==> src/rtl/usb_rx_packet_parser.sv <==
// USB receive packet parser: frames FIFO bytes into packets, checks PID, CRC5 and CRC16,
// streams DATA payload with the CRC bytes stripped and pulses one status per packet.
module usb_rx_packet_parser #(
  parameter int unsigned MAX_PAYLOAD = 64,
  parameter int unsigned CNT_W       = $clog2(MAX_PAYLOAD + 4)
) (
  input  logic             clk,
  input  logic             rst,
  input  logic [7:0]       fifo_data,
  input  logic             fifo_empty,
  input  logic             rcving,
  input  logic             r_error,
  output logic             r_enable,
  output logic             pld_valid,
  output logic [7:0]       pld_data,
  output logic             pkt_valid,
  output logic             pkt_err,
  output logic [2:0]       err_code,
  output logic [3:0]       pkt_pid,
  output logic [6:0]       pkt_addr,
  output logic [3:0]       pkt_endp,
  output logic [CNT_W-1:0] pld_count
);

  typedef enum logic [2:0] {S_IDLE, S_TOKEN, S_DATA, S_HSK, S_DRAIN} state_t;

  localparam logic [2:0]       ERR_PID   = 3'd1;
  localparam logic [2:0]       ERR_CRC5  = 3'd2;
  localparam logic [2:0]       ERR_CRC16 = 3'd3;
  localparam logic [2:0]       ERR_LEN   = 3'd4;
  localparam logic [2:0]       ERR_RX    = 3'd5;
  localparam logic [4:0]       CRC5_RES  = 5'b01100;
  localparam logic [15:0]      CRC16_RES = 16'h800D;
  localparam logic [CNT_W-1:0] CNT_TWO   = CNT_W'(2);
  localparam logic [CNT_W-1:0] CNT_LIMIT = CNT_W'(MAX_PAYLOAD + 3);

  // Bits arrive LSB first, so the register is fed byte bit 0 first.
  function automatic logic [4:0] crc5_byte(input logic [4:0] c, input logic [7:0] b);
    logic [4:0] r;
    r = c;
    for (int unsigned i = 0; i < 8; i++) begin
      if (r[4] ^ b[i]) r = {r[3:0], 1'b0} ^ 5'b00101;
      else             r = {r[3:0], 1'b0};
    end
    return r;
  endfunction

  function automatic logic [15:0] crc16_byte(input logic [15:0] c, input logic [7:0] b);
    logic [15:0] r;
    r = c;
    for (int unsigned i = 0; i < 8; i++) begin
      if (r[15] ^ b[i]) r = {r[14:0], 1'b0} ^ 16'h8005;
      else              r = {r[14:0], 1'b0};
    end
    return r;
  endfunction

  state_t           state_q, state_d;
  logic [CNT_W-1:0] cnt_q, cnt_d;
  logic [4:0]       crc5_q, crc5_d;
  logic [15:0]      crc16_q, crc16_d;
  logic [7:0]       h0_q, h0_d, h1_q, h1_d;
  logic [3:0]       pid_s_q, pid_s_d;
  logic [6:0]       addr_s_q, addr_s_d;
  logic [3:0]       endp_s_q, endp_s_d;
  logic             pld_valid_q, pld_valid_d;
  logic [7:0]       pld_data_q, pld_data_d;
  logic             pkt_valid_q, pkt_valid_d;
  logic             pkt_err_q, pkt_err_d;
  logic [2:0]       err_code_q, err_code_d;
  logic [3:0]       pkt_pid_q, pkt_pid_d;
  logic [6:0]       pkt_addr_q, pkt_addr_d;
  logic [3:0]       pkt_endp_q, pkt_endp_d;
  logic [CNT_W-1:0] pld_count_q, pld_count_d;
  logic             eop, fail, fail_drain, done;
  logic [2:0]       fail_code;

  assign r_enable = !rst && !fifo_empty;
  assign eop      = !rcving && fifo_empty;

  always_comb begin
    state_d     = state_q;
    cnt_d       = cnt_q;
    crc5_d      = crc5_q;
    crc16_d     = crc16_q;
    h0_d        = h0_q;
    h1_d        = h1_q;
    pid_s_d     = pid_s_q;
    addr_s_d    = addr_s_q;
    endp_s_d    = endp_s_q;
    pld_valid_d = 1'b0;
    pld_data_d  = pld_data_q;
    pkt_valid_d = 1'b0;
    pkt_err_d   = 1'b0;
    err_code_d  = err_code_q;
    pkt_pid_d   = pkt_pid_q;
    pkt_addr_d  = pkt_addr_q;
    pkt_endp_d  = pkt_endp_q;
    pld_count_d = pld_count_q;
    fail        = 1'b0;
    fail_drain  = 1'b0;
    fail_code   = '0;
    done        = 1'b0;

    case (state_q)
      S_IDLE: if (r_enable) begin
        if (fifo_data[7:4] != ~fifo_data[3:0]) begin
          fail = 1'b1; fail_code = ERR_PID; fail_drain = 1'b1;
        end else begin
          pid_s_d = fifo_data[3:0];
          cnt_d   = '0;
          crc5_d  = '1;
          crc16_d = '1;
          case (fifo_data[3:0])
            4'h1, 4'h9, 4'hD: state_d = S_TOKEN;
            4'h3, 4'hB:       state_d = S_DATA;
            4'h2, 4'hA, 4'hE: state_d = S_HSK;
            default: begin fail = 1'b1; fail_code = ERR_LEN; fail_drain = 1'b1; end
          endcase
        end
      end
      S_TOKEN: begin
        if (r_error) begin
          fail = 1'b1; fail_code = ERR_RX; fail_drain = 1'b1;
        end else if (r_enable) begin
          if (cnt_q == CNT_TWO) begin
            fail = 1'b1; fail_code = ERR_LEN; fail_drain = 1'b1;
          end else begin
            cnt_d  = cnt_q + CNT_W'(1);
            crc5_d = crc5_byte(crc5_q, fifo_data);
            if (cnt_q == '0) begin
              addr_s_d = fifo_data[6:0];
              endp_s_d = {endp_s_q[3:1], fifo_data[7]};
            end else begin
              endp_s_d = {fifo_data[2:0], endp_s_q[0]};
            end
          end
        end else if (eop) begin
          if (cnt_q != CNT_TWO)       begin fail = 1'b1; fail_code = ERR_LEN;  end
          else if (crc5_q != CRC5_RES) begin fail = 1'b1; fail_code = ERR_CRC5; end
          else begin
            done       = 1'b1;
            pkt_addr_d = addr_s_q;
            pkt_endp_d = endp_s_q;
          end
        end
      end
      S_DATA: begin
        if (r_error) begin
          fail = 1'b1; fail_code = ERR_RX; fail_drain = 1'b1;
        end else if (r_enable) begin
          // Oversize is caught on the pop that would make the payload exceed the limit.
          if (cnt_q + CNT_W'(1) == CNT_LIMIT) begin
            fail = 1'b1; fail_code = ERR_LEN; fail_drain = 1'b1;
          end else begin
            cnt_d   = cnt_q + CNT_W'(1);
            crc16_d = crc16_byte(crc16_q, fifo_data);
            h0_d    = fifo_data;
            h1_d    = h0_q;
            if (cnt_q >= CNT_TWO) begin
              pld_valid_d = 1'b1;
              pld_data_d  = h1_q;
            end
          end
        end else if (eop) begin
          if (cnt_q < CNT_TWO)           begin fail = 1'b1; fail_code = ERR_LEN;   end
          else if (crc16_q != CRC16_RES) begin fail = 1'b1; fail_code = ERR_CRC16; end
          else begin
            done        = 1'b1;
            pld_count_d = cnt_q - CNT_TWO;
          end
        end
      end
      S_HSK: begin
        if (r_error)       begin fail = 1'b1; fail_code = ERR_RX;  fail_drain = 1'b1; end
        else if (r_enable) begin fail = 1'b1; fail_code = ERR_LEN; fail_drain = 1'b1; end
        else if (eop)      done = 1'b1;
      end
      S_DRAIN: if (eop) state_d = S_IDLE;
      default: state_d = S_IDLE;
    endcase

    if (fail) begin
      pkt_err_d  = 1'b1;
      err_code_d = fail_code;
      state_d    = fail_drain ? S_DRAIN : S_IDLE;
    end
    if (done) begin
      pkt_valid_d = 1'b1;
      pkt_pid_d   = pid_s_q;
      state_d     = S_IDLE;
    end
  end

  always_ff @(posedge clk or posedge rst) begin
    if (rst) begin
      state_q     <= S_IDLE;
      cnt_q       <= '0;
      crc5_q      <= '1;
      crc16_q     <= '1;
      h0_q        <= '0;
      h1_q        <= '0;
      pid_s_q     <= '0;
      addr_s_q    <= '0;
      endp_s_q    <= '0;
      pld_valid_q <= 1'b0;
      pld_data_q  <= '0;
      pkt_valid_q <= 1'b0;
      pkt_err_q   <= 1'b0;
      err_code_q  <= '0;
      pkt_pid_q   <= '0;
      pkt_addr_q  <= '0;
      pkt_endp_q  <= '0;
      pld_count_q <= '0;
    end else begin
      state_q     <= state_d;
      cnt_q       <= cnt_d;
      crc5_q      <= crc5_d;
      crc16_q     <= crc16_d;
      h0_q        <= h0_d;
      h1_q        <= h1_d;
      pid_s_q     <= pid_s_d;
      addr_s_q    <= addr_s_d;
      endp_s_q    <= endp_s_d;
      pld_valid_q <= pld_valid_d;
      pld_data_q  <= pld_data_d;
      pkt_valid_q <= pkt_valid_d;
      pkt_err_q   <= pkt_err_d;
      err_code_q  <= err_code_d;
      pkt_pid_q   <= pkt_pid_d;
      pkt_addr_q  <= pkt_addr_d;
      pkt_endp_q  <= pkt_endp_d;
      pld_count_q <= pld_count_d;
    end
  end

  assign pld_valid = pld_valid_q;
  assign pld_data  = pld_data_q;
  assign pkt_valid = pkt_valid_q;
  assign pkt_err   = pkt_err_q;
  assign err_code  = err_code_q;
  assign pkt_pid   = pkt_pid_q;
  assign pkt_addr  = pkt_addr_q;
  assign pkt_endp  = pkt_endp_q;
  assign pld_count = pld_count_q;

endmodule
==> config.mk <==
export PLATFORM = asap7
export DESIGN_NAME = usb_rx_packet_parser
export DESIGN_NICKNAME = d
export VERILOG_FILES = /design/src/rtl/usb_rx_packet_parser.sv
export SDC_FILE = /design/constraint.sdc
export NUM_CORES = 1
export LEC_CHECK = 0
export ABC_AREA = 1
export BUFFER_PORTS_ARGS = -buffer_cell BUFx2_ASAP7_75t_R
export CAP_MARGIN = 20
export CORE_ASPECT_RATIO = 0.6
export CORE_MARGIN = 2
export CORE_UTILIZATION = 65
export CORNER = WC
export DETAILED_ROUTE_END_ITERATION = 10
export MAX_ROUTING_LAYER = M5
export PLACE_DENSITY = 0.88
export RECOVER_POWER = 100
export SLEW_MARGIN = 10
export SYNTH_ARGS = -nofsm -noshare
export SYNTH_HDL_FRONTEND = slang
export SYNTH_SLANG_ARGS = --single-unit
==> constraint.sdc <==
# times in ps, capacitances in fF
create_clock -name clk -period 1500 [get_ports clk]
set_input_delay 225 -clock clk [delete_from_list [all_inputs] [get_ports clk]]
set_output_delay 225 -clock clk [all_outputs]
set_load 5 [all_outputs]
==> results of run 1 <==
[state kept, by name, indices dropped and copies added (netlist names), 5 cells and up]
| name | count |
|---|---|
| h0_q | 8 |
| pkt_addr | 7 |
| pld_data | 8 |
| h1_q | 8 |
| crc5_q | 5 |
| addr_s_q | 7 |
| cnt_q | 7 |
| pld_count | 7 |
| crc16_q | 16 |
[cell type report]
| cell class | instances | area [µm²] | share of cell area, % |
|---|---|---|---|
| multi-input cells | 369 | 38.9 | 42.7 |
| clock inverters | 6 | 0.496 | 0.544 |
| clock buffers | 10 | 1.09 | 1.20 |
| tie cells | 98 | 4.29 | 4.70 |
| well taps | 62 | 1.81 | 1.98 |
| repair buffers | 51 | 3.72 | 4.08 |
| inverters | 85 | 3.72 | 4.08 |
| flip-flops and latches | 98 | 37.1 | 40.7 |
[per-stage QoR]
stage / instances / power [W]
6_report: 779 / 0.000206
3_3_place_gp: 763 / 0.000173
5_1_grt: 779 / 0.000212
4_1_cts: 779 / 0.000205
3_5_place_dp: 763 / 0.000174
2_1_floorplan: 671 / 0.000165
[report_power, final]
group / internal (W) / total, W / switching, W
Clock: 0.0000118 / 0.0000319 / 0.0000201
Combinational: 0.0000413 / 0.0000885 / 0.0000466
Sequential: 0.0000725 / 0.0000852 / 0.0000124
Total: 0.000126 / 0.000206 / 0.0000791
[synthesized netlist by cell type]
cell type	n
AND4x1	10
TIEHIx1	1
XOR2x2	32
AND5x1	1
NOR2x1	73
NOR2x2	2
NOR3x1	2
AND2x2	15
BUFx12f	1
BUFx6f	1
AOI211x1	1
BUFx3	3
OA211x2	1
OR4x1	1
DFFASRHQNx1	98
NAND2x1	51
BUFx2	16
NAND2x2	3
AOI22x1	20
AOI21x1	9
INVx1	82
OA21x2	13
INVx2	3
AO221x1	1
AO21x1	70
OR3x1	6
XNOR2x2	15
AND3x1	19
AO32x1	1
NAND3x1	4
OAI21x1	17
OR5x1	1
AOI221x1	1
[placed cells by master (no fill, tap or decap)]
| master | count |
|---|---|
| AO221x1 | 1 |
| NAND2x2 | 1 |
| BUFx4 | 9 |
| AND5x1 | 1 |
| OR5x1 | 1 |
| BUFx8 | 1 |
| TIEHIx1 | 98 |
| AND4x1 | 10 |
| AND3x1 | 19 |
| NOR3x1 | 2 |
| DFFASRHQNx1 | 98 |
| AO21x1 | 70 |
| OA211x2 | 1 |
| AOI211x1 | 1 |
| OR4x1 | 1 |
| NOR2x2 | 1 |
| AO32x1 | 1 |
| NAND2x1 | 53 |
| INVx5 | 1 |
| AOI22x1 | 20 |
| NOR2x1 | 74 |
| XNOR2x2 | 15 |
| AND2x2 | 15 |
| BUFx2 | 51 |
| OR3x1 | 6 |
| OA21x2 | 13 |
| INVx1 | 85 |
| AOI221x1 | 1 |
| INVx3 | 3 |
| OAI21x1 | 17 |
| AOI21x1 | 9 |
| NAND3x1 | 4 |
| INVx4 | 2 |
| XOR2x2 | 32 |
[cell families after synthesis]
group / Yosys count
AO/OA/AOI/OAI: 134
XOR/XNOR: 47
buffers and inverters: 106
flip-flops: 98
other: 1
AND/OR/NAND/NOR: 188
[worst max-delay path by stage]
stage / start / end / cells past startpoint / slack [ps]
global placement: fifo_data[0] / crc16_q[15] / 9 / 825
global route: cnt_q[1] / h0_q[1] / 10 / 605
CTS: cnt_q[1] / h0_q[1] / 10 / 842
floorplan: rst / crc16_q[0] / 1 / 622
detailed placement: fifo_data[0] / crc16_q[15] / 9 / 809
finish: cnt_q[1] / h0_q[1] / 10 / 638
[metal layers]
metal / global-route usage (%) / vias to the layer above / wire length [µm]
M6: - / 0 / 0
M1: - / 2017 / -
M4: 2.30 / 46 / 215
M7: - / - / 0
M3: 14.9 / 431 / 715
M5: 1.38 / 0 / 31
M2: 20.0 / 2963 / 567
==> results.json, run 1 <==
{
  "outcome": "finished with violations",
  "violations": "max-capacitance violations, max-slew violations",
  "cts_setup_buffers": 0,
  "cp_cell_sequence": "OR3x1 > NOR2x2 > NAND2x1 > NAND2x2 > INVx1 > OAI21x1 > NAND2x1 > INVx1 > NOR2x1 > AO21x1",
  "start_kind": "flop",
  "utilization_pct": 75.6,
  "dieArea_um2": 235,
  "clock_latency_ps": 96,
  "arrival_ps": 950,
  "setup_slack_ps": 638,
  "slowest_stage": "INVx1",
  "rows": 31,
  "hold_viol": 0,
  "drt-total-wl_um": 1530,
  "period_minus_slack_ps": 862,
  "vdd_drop_max_mv": 1.04,
  "p_per_area_nw_per_um2": 2260,
  "holdPathStages": 1,
  "synth_compound_area_share_pct": 17.3,
  "ys_warn_count": 1,
  "clockBufferDepth": 2,
  "syn_inst": 574,
  "r2r.worst_path.cells": 10,
  "ant_nets": 0,
  "setup-tns-final_ps": 0,
  "hold_end": "pld_count[4]",
  "io_pins": 50,
  "endpoint_kind": "flop",
  "post_dp_cell_area_um2": 89.9,
  "r2r-start": "cnt_q[1]",
  "syn_to_final_growth_pct": 11.4,
  "r2r_end": "h0_q[1]",
  "setup_violations": 0,
  "cap_violations": 1,
  "cts_made_buffers": 9,
  "yosysTopAreaCell": "DFFASRHQNx1",
  "worst_pin_slew_ps": 906,
  "required_ps": 1588,
  "grt_overflow": 0,
  "firstDrtPassIters": 4,
  "slew_headroom_pct": -183,
  "fin_hold_ws_ps": 83.3,
  "finalCritPeriodShare_pct": 57.5,
  "grt_max_degree": 67,
  "nets": 725,
  "die_w_um": 18.5,
  "pre_cts_ws_ps": 809,
  "finalClockSkew_ps": 7.48,
  "gp_congestion": 0.659,
  "h-tree-depth": 3,
  "grt_setup_unrepaired": "false",
  "yosysUniqueCellTypes": 33,
  "drive_gt1_share_pct": 20.2,
  "worstSetupPathType": "flop to flop",
  "die_y_um": 12.7,
  "syn_avg_cell_area_um2": 0.143,
  "path_clk_slew_ps": 43,
  "min_path_type": "flop to flop",
  "critPathBufInv": 2,
  "cpLargestDelayFamily": "simple AND/OR/NAND/NOR gates",
  "n_antenna_cell": 0,
  "drc": 0,
  "clock_sinks": 98,
  "grt_pass1_wl_um": 2480,
  "fillCellCount": 598,
  "hold_start": "pld_count[4]",
  "synthAdderAreaFrac_pct": 0,
  "wire_per_inst_um": 1.96,
  "num_vias": 5457,
  "cts_tree": "done",
  "yosysSeqAreaShare_pct": 45.4,
  "synth.cell_area_um2": 81.9,
  "synth_top_area_share_pct": 45.4,
  "hold_buffers": 0,
  "viasPerCell": 7.01,
  "synth-seq-cells": 98,
  "yosys-top-cells-area": "DFFASRHQNx1 45%, NOR2x1 7.8%, AO21x1 7.5%",
  "port-buffer-count": 49,
  "grt_pass1_vias": 4959,
  "cts_resized": 0,
  "detail_route.iter0.violations": 183,
  "crit_fanout": 31,
  "synth-simple-area-share_pct": 21.2,
  "synth_xor_area_share_pct": 9.21,
  "synth_comb_area_leader": "simple AND/OR/NAND/NOR gates",
  "drv_slew": 99,
  "grt_use_total_pct": 10.3,
  "critical_path.max_stage_delay_ps": 272,
  "start_util_pct": 67.9,
  "hpwl_um": 1190,
  "final_area_um2": 91.2,
  "core_um2": 121,
  "leakage_nw": 899,
  "rrSetupSlack_ps": 638,
  "cts-root-buf": "BUFx4",
  "max_freq_ghz": 1.16
}
Note: power is estimated with default switching activity, not from simulation.
==> run 2, diff against run 1 <==
--- a/config.mk
+++ b/config.mk
@@ -10,11 +10,11 @@
 export CAP_MARGIN = 20
 export CORE_ASPECT_RATIO = 0.6
 export CORE_MARGIN = 2
-export CORE_UTILIZATION = 65
+export CORE_UTILIZATION = 61
 export CORNER = WC
 export DETAILED_ROUTE_END_ITERATION = 10
 export MAX_ROUTING_LAYER = M5
-export PLACE_DENSITY = 0.88
+export PLACE_DENSITY = 0.84
 export RECOVER_POWER = 100
 export SLEW_MARGIN = 10
 export SYNTH_ARGS = -nofsm -noshare
==> constraint.sdc (replaced) <==
# times in ps, capacitances in fF
create_clock -name clk -period 824 [get_ports clk]
set_input_delay 123.6 -clock clk [delete_from_list [all_inputs] [get_ports clk]]
set_output_delay 123.6 -clock clk [all_outputs]
set_load 5 [all_outputs]
==> results.json, run 2 (synthesis gave the netlist of run 1 again) <==
{
  "grt_pass1_vias": 4975,
  "cpLargestDelayFamily": "buffers and inverters",
  "most-common-layout-cells": "98 x DFFASRHQNx1, 98 x TIEHIx1, 83 x INVx1",
  "firstDrtPassIters": 4,
  "drive_gt1_share_pct": 20.6,
  "crit_fanout": 67,
  "cts_setup_buffers": 0,
  "required_ps": 912,
  "detail_route.iter0.violations": 181,
  "cp_cell_sequence": "BUFx2 > INVx1 > BUFx5",
  "r2r.worst_path.cells": 7,
  "dieArea_um2": 246,
  "post_dp_cell_area_um2": 90.0,
  "core_um2": 129,
  "holdPathStages": 2,
  "grt_use_total_pct": 10.4,
  "fillCellCount": 638,
  "die_w_um": 19.0,
  "grt_max_degree": 68,
  "drv_slew": 68,
  "port-buffer-count": 49,
  "max_freq_ghz": 1.47,
  "finalCritPeriodShare_pct": 82.7,
  "syn_to_final_growth_pct": 12.3,
  "rows": 32,
  "largest_reg_flops": 16,
  "min_path_type": "input pin to flop",
  "setup-tns-final_ps": 0,
  "leakage_nw": 905,
  "endpoint_kind": "asynchronous set/reset pin",
  "ant_nets": 0,
  "worst_pin_slew_ps": 916,
  "worstSetupPathType": "input pin to asynchronous set/reset pin",
  "cts_made_buffers": 9,
  "start_kind": "input pin",
  "finalClockSkew_ps": 7.75,
  "hpwl_um": 1200,
  "cts-root-buf": "BUFx4",
  "setup_violations": 0,
  "vdd_drop_max_mv": 1.68,
  "clockBufferDepth": 2,
  "drt-total-wl_um": 1580,
  "violations": "max-capacitance violations, max-slew violations",
  "slew_headroom_pct": -186,
  "clock_sinks": 98,
  "rrSetupSlack_ps": 187,
  "hold_end": "addr_s_q[6]",
  "cts_tree": "done",
  "viasPerCell": 7.08,
  "n_antenna_cell": 0,
  "nets": 725,
  "r2r_end": "h0_q[6]",
  "regMostFlops": "crc16_q",
  "arrival_ps": 770,
  "utilization_pct": 71.4,
  "r2r-start": "state_q[1]",
  "hold_start": "fifo_data[6]",
  "grt_overflow": 0,
  "final_area_um2": 91.9,
  "num_vias": 5528,
  "grt_setup_unrepaired": "false",
  "cts_resized": 0,
  "period_minus_slack_ps": 681,
  "critical_path.max_stage_delay_ps": 376,
  "outcome": "finished with violations",
  "wire_per_inst_um": 2.03,
  "slowest_stage": "INVx1",
  "clock_latency_ps": 98,
  "die_y_um": 13.0,
  "cap_violations": 1,
  "start_util_pct": 63.6,
  "hold_buffers": 0,
  "hold_viol": 0,
  "gp_congestion": 0.698,
  "grt_pass1_wl_um": 2560,
  "io_pins": 50,
  "p_per_area_nw_per_um2": 4120,
  "critPathBufInv": 3,
  "drc": 0,
  "h-tree-depth": 3,
  "path_clk_slew_ps": 49
}
==> run 2: cell types whose count changed in the layout (fill, tap and decap cells not counted) <==
cell | previous run | this run
BUFx5 | 0 | 1
CKINVDCx5p33 | 0 | 1
CKINVDCx6p67 | 0 | 1
INVx1 | 85 | 83
INVx2 | 0 | 2
INVx3 | 3 | 1
INVx4 | 2 | 0
INVx5 | 1 | 0
INVx6 | 0 | 2
NAND2x1 | 53 | 52
NAND2x2 | 1 | 2
==> run 2: how the worst max path moves through the flow <==
| stage | startpoint | endpoint | depth (start not counted) |
|---|---|---|---|
| after CTS | state_q[1] | h0_q[5] | 7 |
| after global routing | rst | crc16_q[14] | 3 |
| after detailed placement | cnt_q[1] | h0_q[6] | 10 |
| after global placement | cnt_q[1] | h0_q[7] | 10 |
| after floorplan | rst | crc16_q[0] | 1 |
| final | rst | crc5_q[2] | 3 |
==> run 2: area by class of cell <==
cell class                      count  area [µm²]  share of cell area, %
Clock buffer                       11        1.17                   1.27
Sequential cell                    98        37.1                   40.4
Multi-Input combinational cell    369        39.0                   42.4
Inverter                           85        3.75                   4.08
Tap cell                           64        1.87                   2.03
Clock inverter                      5       0.977                   1.06
Tie cell                           98        4.29                   4.66
Timing Repair Buffer               51        3.76                   4.09
==> run 2: report_power, final <==
group          leakage [nW]  internal (W)  switching (W)  total (W)
Combinational           632     0.0000751      0.0000845   0.000160
Clock                  28.7     0.0000233      0.0000405  0.0000638
Sequential              245      0.000132      0.0000222   0.000154
Total                   905      0.000230       0.000147   0.000378
==> run 2: stage by stage <==
step / hold slack, ps / worst slack (ps) / power (W) / instances
2_1_floorplan: 80.9 / 47.8 / 0.000299 / 671
3_3_place_gp: 84.3 / 210 / 0.000313 / 765
3_5_place_dp: 85.9 / 198 / 0.000316 / 765
4_1_cts: 67.4 / 189 / 0.000378 / 781
5_1_grt: 63.6 / 98.7 / 0.000391 / 781
6_report: 67.5 / 143 / 0.000378 / 781
==> run 2: layer usage <==
layer | routed length (µm) | vias up | GRT usage (%)
M1 | - | 2017 | -
M2 | 586 | 3027 | 19.9
M3 | 733 | 434 | 14.8
M4 | 222 | 50 | 2.58
M5 | 41 | 0 | 1.51
M6 | 0 | 0 | -
M7 | 0 | - | -
==> run 3, diff against run 2 <==
--- a/config.mk
+++ b/config.mk
@@ -10,11 +10,11 @@
 export CAP_MARGIN = 20
 export CORE_ASPECT_RATIO = 0.6
 export CORE_MARGIN = 2
-export CORE_UTILIZATION = 61
+export CORE_UTILIZATION = 55
 export CORNER = WC
 export DETAILED_ROUTE_END_ITERATION = 10
 export MAX_ROUTING_LAYER = M5
-export PLACE_DENSITY = 0.84
+export PLACE_DENSITY = 0.8
 export RECOVER_POWER = 100
 export SLEW_MARGIN = 10
 export SYNTH_ARGS = -nofsm -noshare
==> constraint.sdc (replaced) <==
# times in ps, capacitances in fF
create_clock -name clk -period 579 [get_ports clk]
set_input_delay 86.85 -clock clk [delete_from_list [all_inputs] [get_ports clk]]
set_output_delay 86.85 -clock clk [all_outputs]
set_load 5 [all_outputs]
==> results.json, run 3 (synthesis gave the netlist of run 1 again) <==
{
  "outcome": "finished with violations",
  "violations": "max-capacitance violations, max-slew violations",
  "min_path_type": "input pin to flop",
  "start_util_pct": 57.0,
  "critical_path.max_stage_delay_ps": 99,
  "multiInputGateArea_um2": 39.0,
  "leakage_nw": 942,
  "drv_slew": 51,
  "regMostFlops": "crc16_q",
  "viasPerCell": 6.94,
  "required_ps": 646,
  "r2r.worst_path.cells": 9,
  "h-tree-depth": 3,
  "clock_sinks": 98,
  "rows": 34,
  "drc": 0,
  "rrSetupSlack_ps": 30,
  "grt_pass1_vias": 5038,
  "fillCellCount": 682,
  "drt-total-wl_um": 1640,
  "p_total_w": 0.000547,
  "die_y_um": 13.5,
  "detail_route.iter0.violations": 226,
  "finalCritPeriodShare_pct": 94.8,
  "ant_nets": 0,
  "most-common-layout-cells": "98 x DFFASRHQNx1, 98 x TIEHIx1, 84 x INVx1",
  "crit_start": "cnt_q[1]",
  "setup_slack_ps": 29.9,
  "utilization_pct": 65.1,
  "r2r-start": "cnt_q[1]",
  "syn_to_final_growth_pct": 14.4,
  "endpoint_kind": "flop",
  "hpwl_um": 1280,
  "cts_resized": 0,
  "path_clk_slew_ps": 44,
  "period_minus_slack_ps": 549,
  "r2r_end": "pkt_addr[2]",
  "setup-tns-final_ps": 0,
  "worst_pin_slew_ps": 773,
  "io_pins": 50,
  "max_freq_ghz": 1.82,
  "hold_viol": 0,
  "n_antenna_cell": 0,
  "grt_max_degree": 51,
  "cpLargestDelayFamily": "simple AND/OR/NAND/NOR gates",
  "pre_cts_ws_ps": 38.6,
  "dieArea_um2": 266,
  "finalClockSkew_ps": 7.53,
  "firstDrtPassIters": 4,
  "nets": 747,
  "cts_made_buffers": 9,
  "cts_setup_buffers": 0,
  "gp_congestion": 0.704,
  "slew_headroom_pct": -142,
  "drive_gt1_share_pct": 23.0,
  "regArea_um2": 37.1,
  "clock_latency_ps": 95,
  "cp-endpoint": "pkt_addr[2]",
  "cts-root-buf": "BUFx4",
  "vdd_drop_max_mv": 2.49,
  "fin_hold_ws_ps": 32.9,
  "grt_use_total_pct": 9.86,
  "grt_pass1_wl_um": 2630,
  "grt_setup_unrepaired": "false",
  "critPathBufInv": 3,
  "num_vias": 5603,
  "die_w_um": 19.8,
  "port-buffer-count": 49,
  "arrival_ps": 616,
  "wire_per_inst_um": 2.04,
  "setup_violations": 0,
  "worstSetupPathType": "flop to flop",
  "hold_buffers": 0,
  "grt_overflow": 0,
  "largest_reg_flops": 16,
  "crit_fanout": 23,
  "cp.depth": 9,
  "p_per_area_nw_per_um2": 5850,
  "core_um2": 144,
  "start_kind": "flop",
  "cap_violations": 1,
  "slowest_stage": "DFFASRHQNx1",
  "clockBufferDepth": 2,
  "cp_cell_sequence": "BUFx2 > INVx1 > AND4x1 > AND3x1 > AND2x2 > NAND2x1 > BUFx2 > NOR2x1 > AO21x1",
  "crit_top_cell": "BUFx2",
  "cts_tree": "done"
}
## run 3: layer usage
layer / vias to the layer above / wire (µm) / global-route usage (%) / part of all wire (%)
M1: 2061 / - / - / -
M2: 3070 / 627 / 19.2 / 38
M3: 432 / 747 / 14.0 / 45
M4: 40 / 237 / 2.61 / 14
M5: 0 / 32 / 1.15 / 1.9
M6: 0 / 0 / - / 0
M7: - / 0 / - / 0
## run 3: area by class of cell
type                    instances  area share [%]
multi-input cells             369            41.7
flip-flops and latches         98            39.7
repair buffers                 73            5.84
tie cells                      98            4.58
inverters                      85            3.99
well taps                      68            2.12
clock buffers                  12            1.49
clock inverters                 4           0.623
## run 3: report_power, final
group          total (W)  switching (W)  internal (W)
clock          0.0000912      0.0000533     0.0000379
sequential      0.000216      0.0000283      0.000188
combinational   0.000240       0.000126      0.000113
total           0.000547       0.000208      0.000338
## run 3: worst register-to-register path, stage delays in order, from the launching register on
cell,delay (ps)
DFFASRHQNx1,99
BUFx2,51
INVx1,32
AND4x1,62
AND3x1,54
AND2x2,42
NAND2x1,29
BUFx2,87
NOR2x1,35
AO21x1,31
## run 3: through the flow
| stage | std cells | instance area, µm² |
|---|---|---|
| floorplan | 671 | 86.1 |
| global placement | 791 | 91.8 |
| detailed placement | 791 | 91.8 |
| CTS | 807 | 93.8 |
| global route | 807 | 93.6 |
| finish | 807 | 93.6 |
## run 3: worst min path at each step
| stage | endpoint | slack (ps) | startpoint | cells after the start |
|---|---|---|---|---|
| detailed placement | pld_count[4] | 90 | pld_count[4] | 1 |
| global route | pid_s_q[3] | 27 | fifo_data[3] | 2 |
| global placement | pld_count[4] | 84 | pld_count[4] | 1 |
| finish | pid_s_q[3] | 33 | fifo_data[3] | 2 |
| CTS | h0_q[3] | 30 | fifo_data[3] | 2 |
| floorplan | pld_count[4] | 81 | pld_count[4] | 1 |
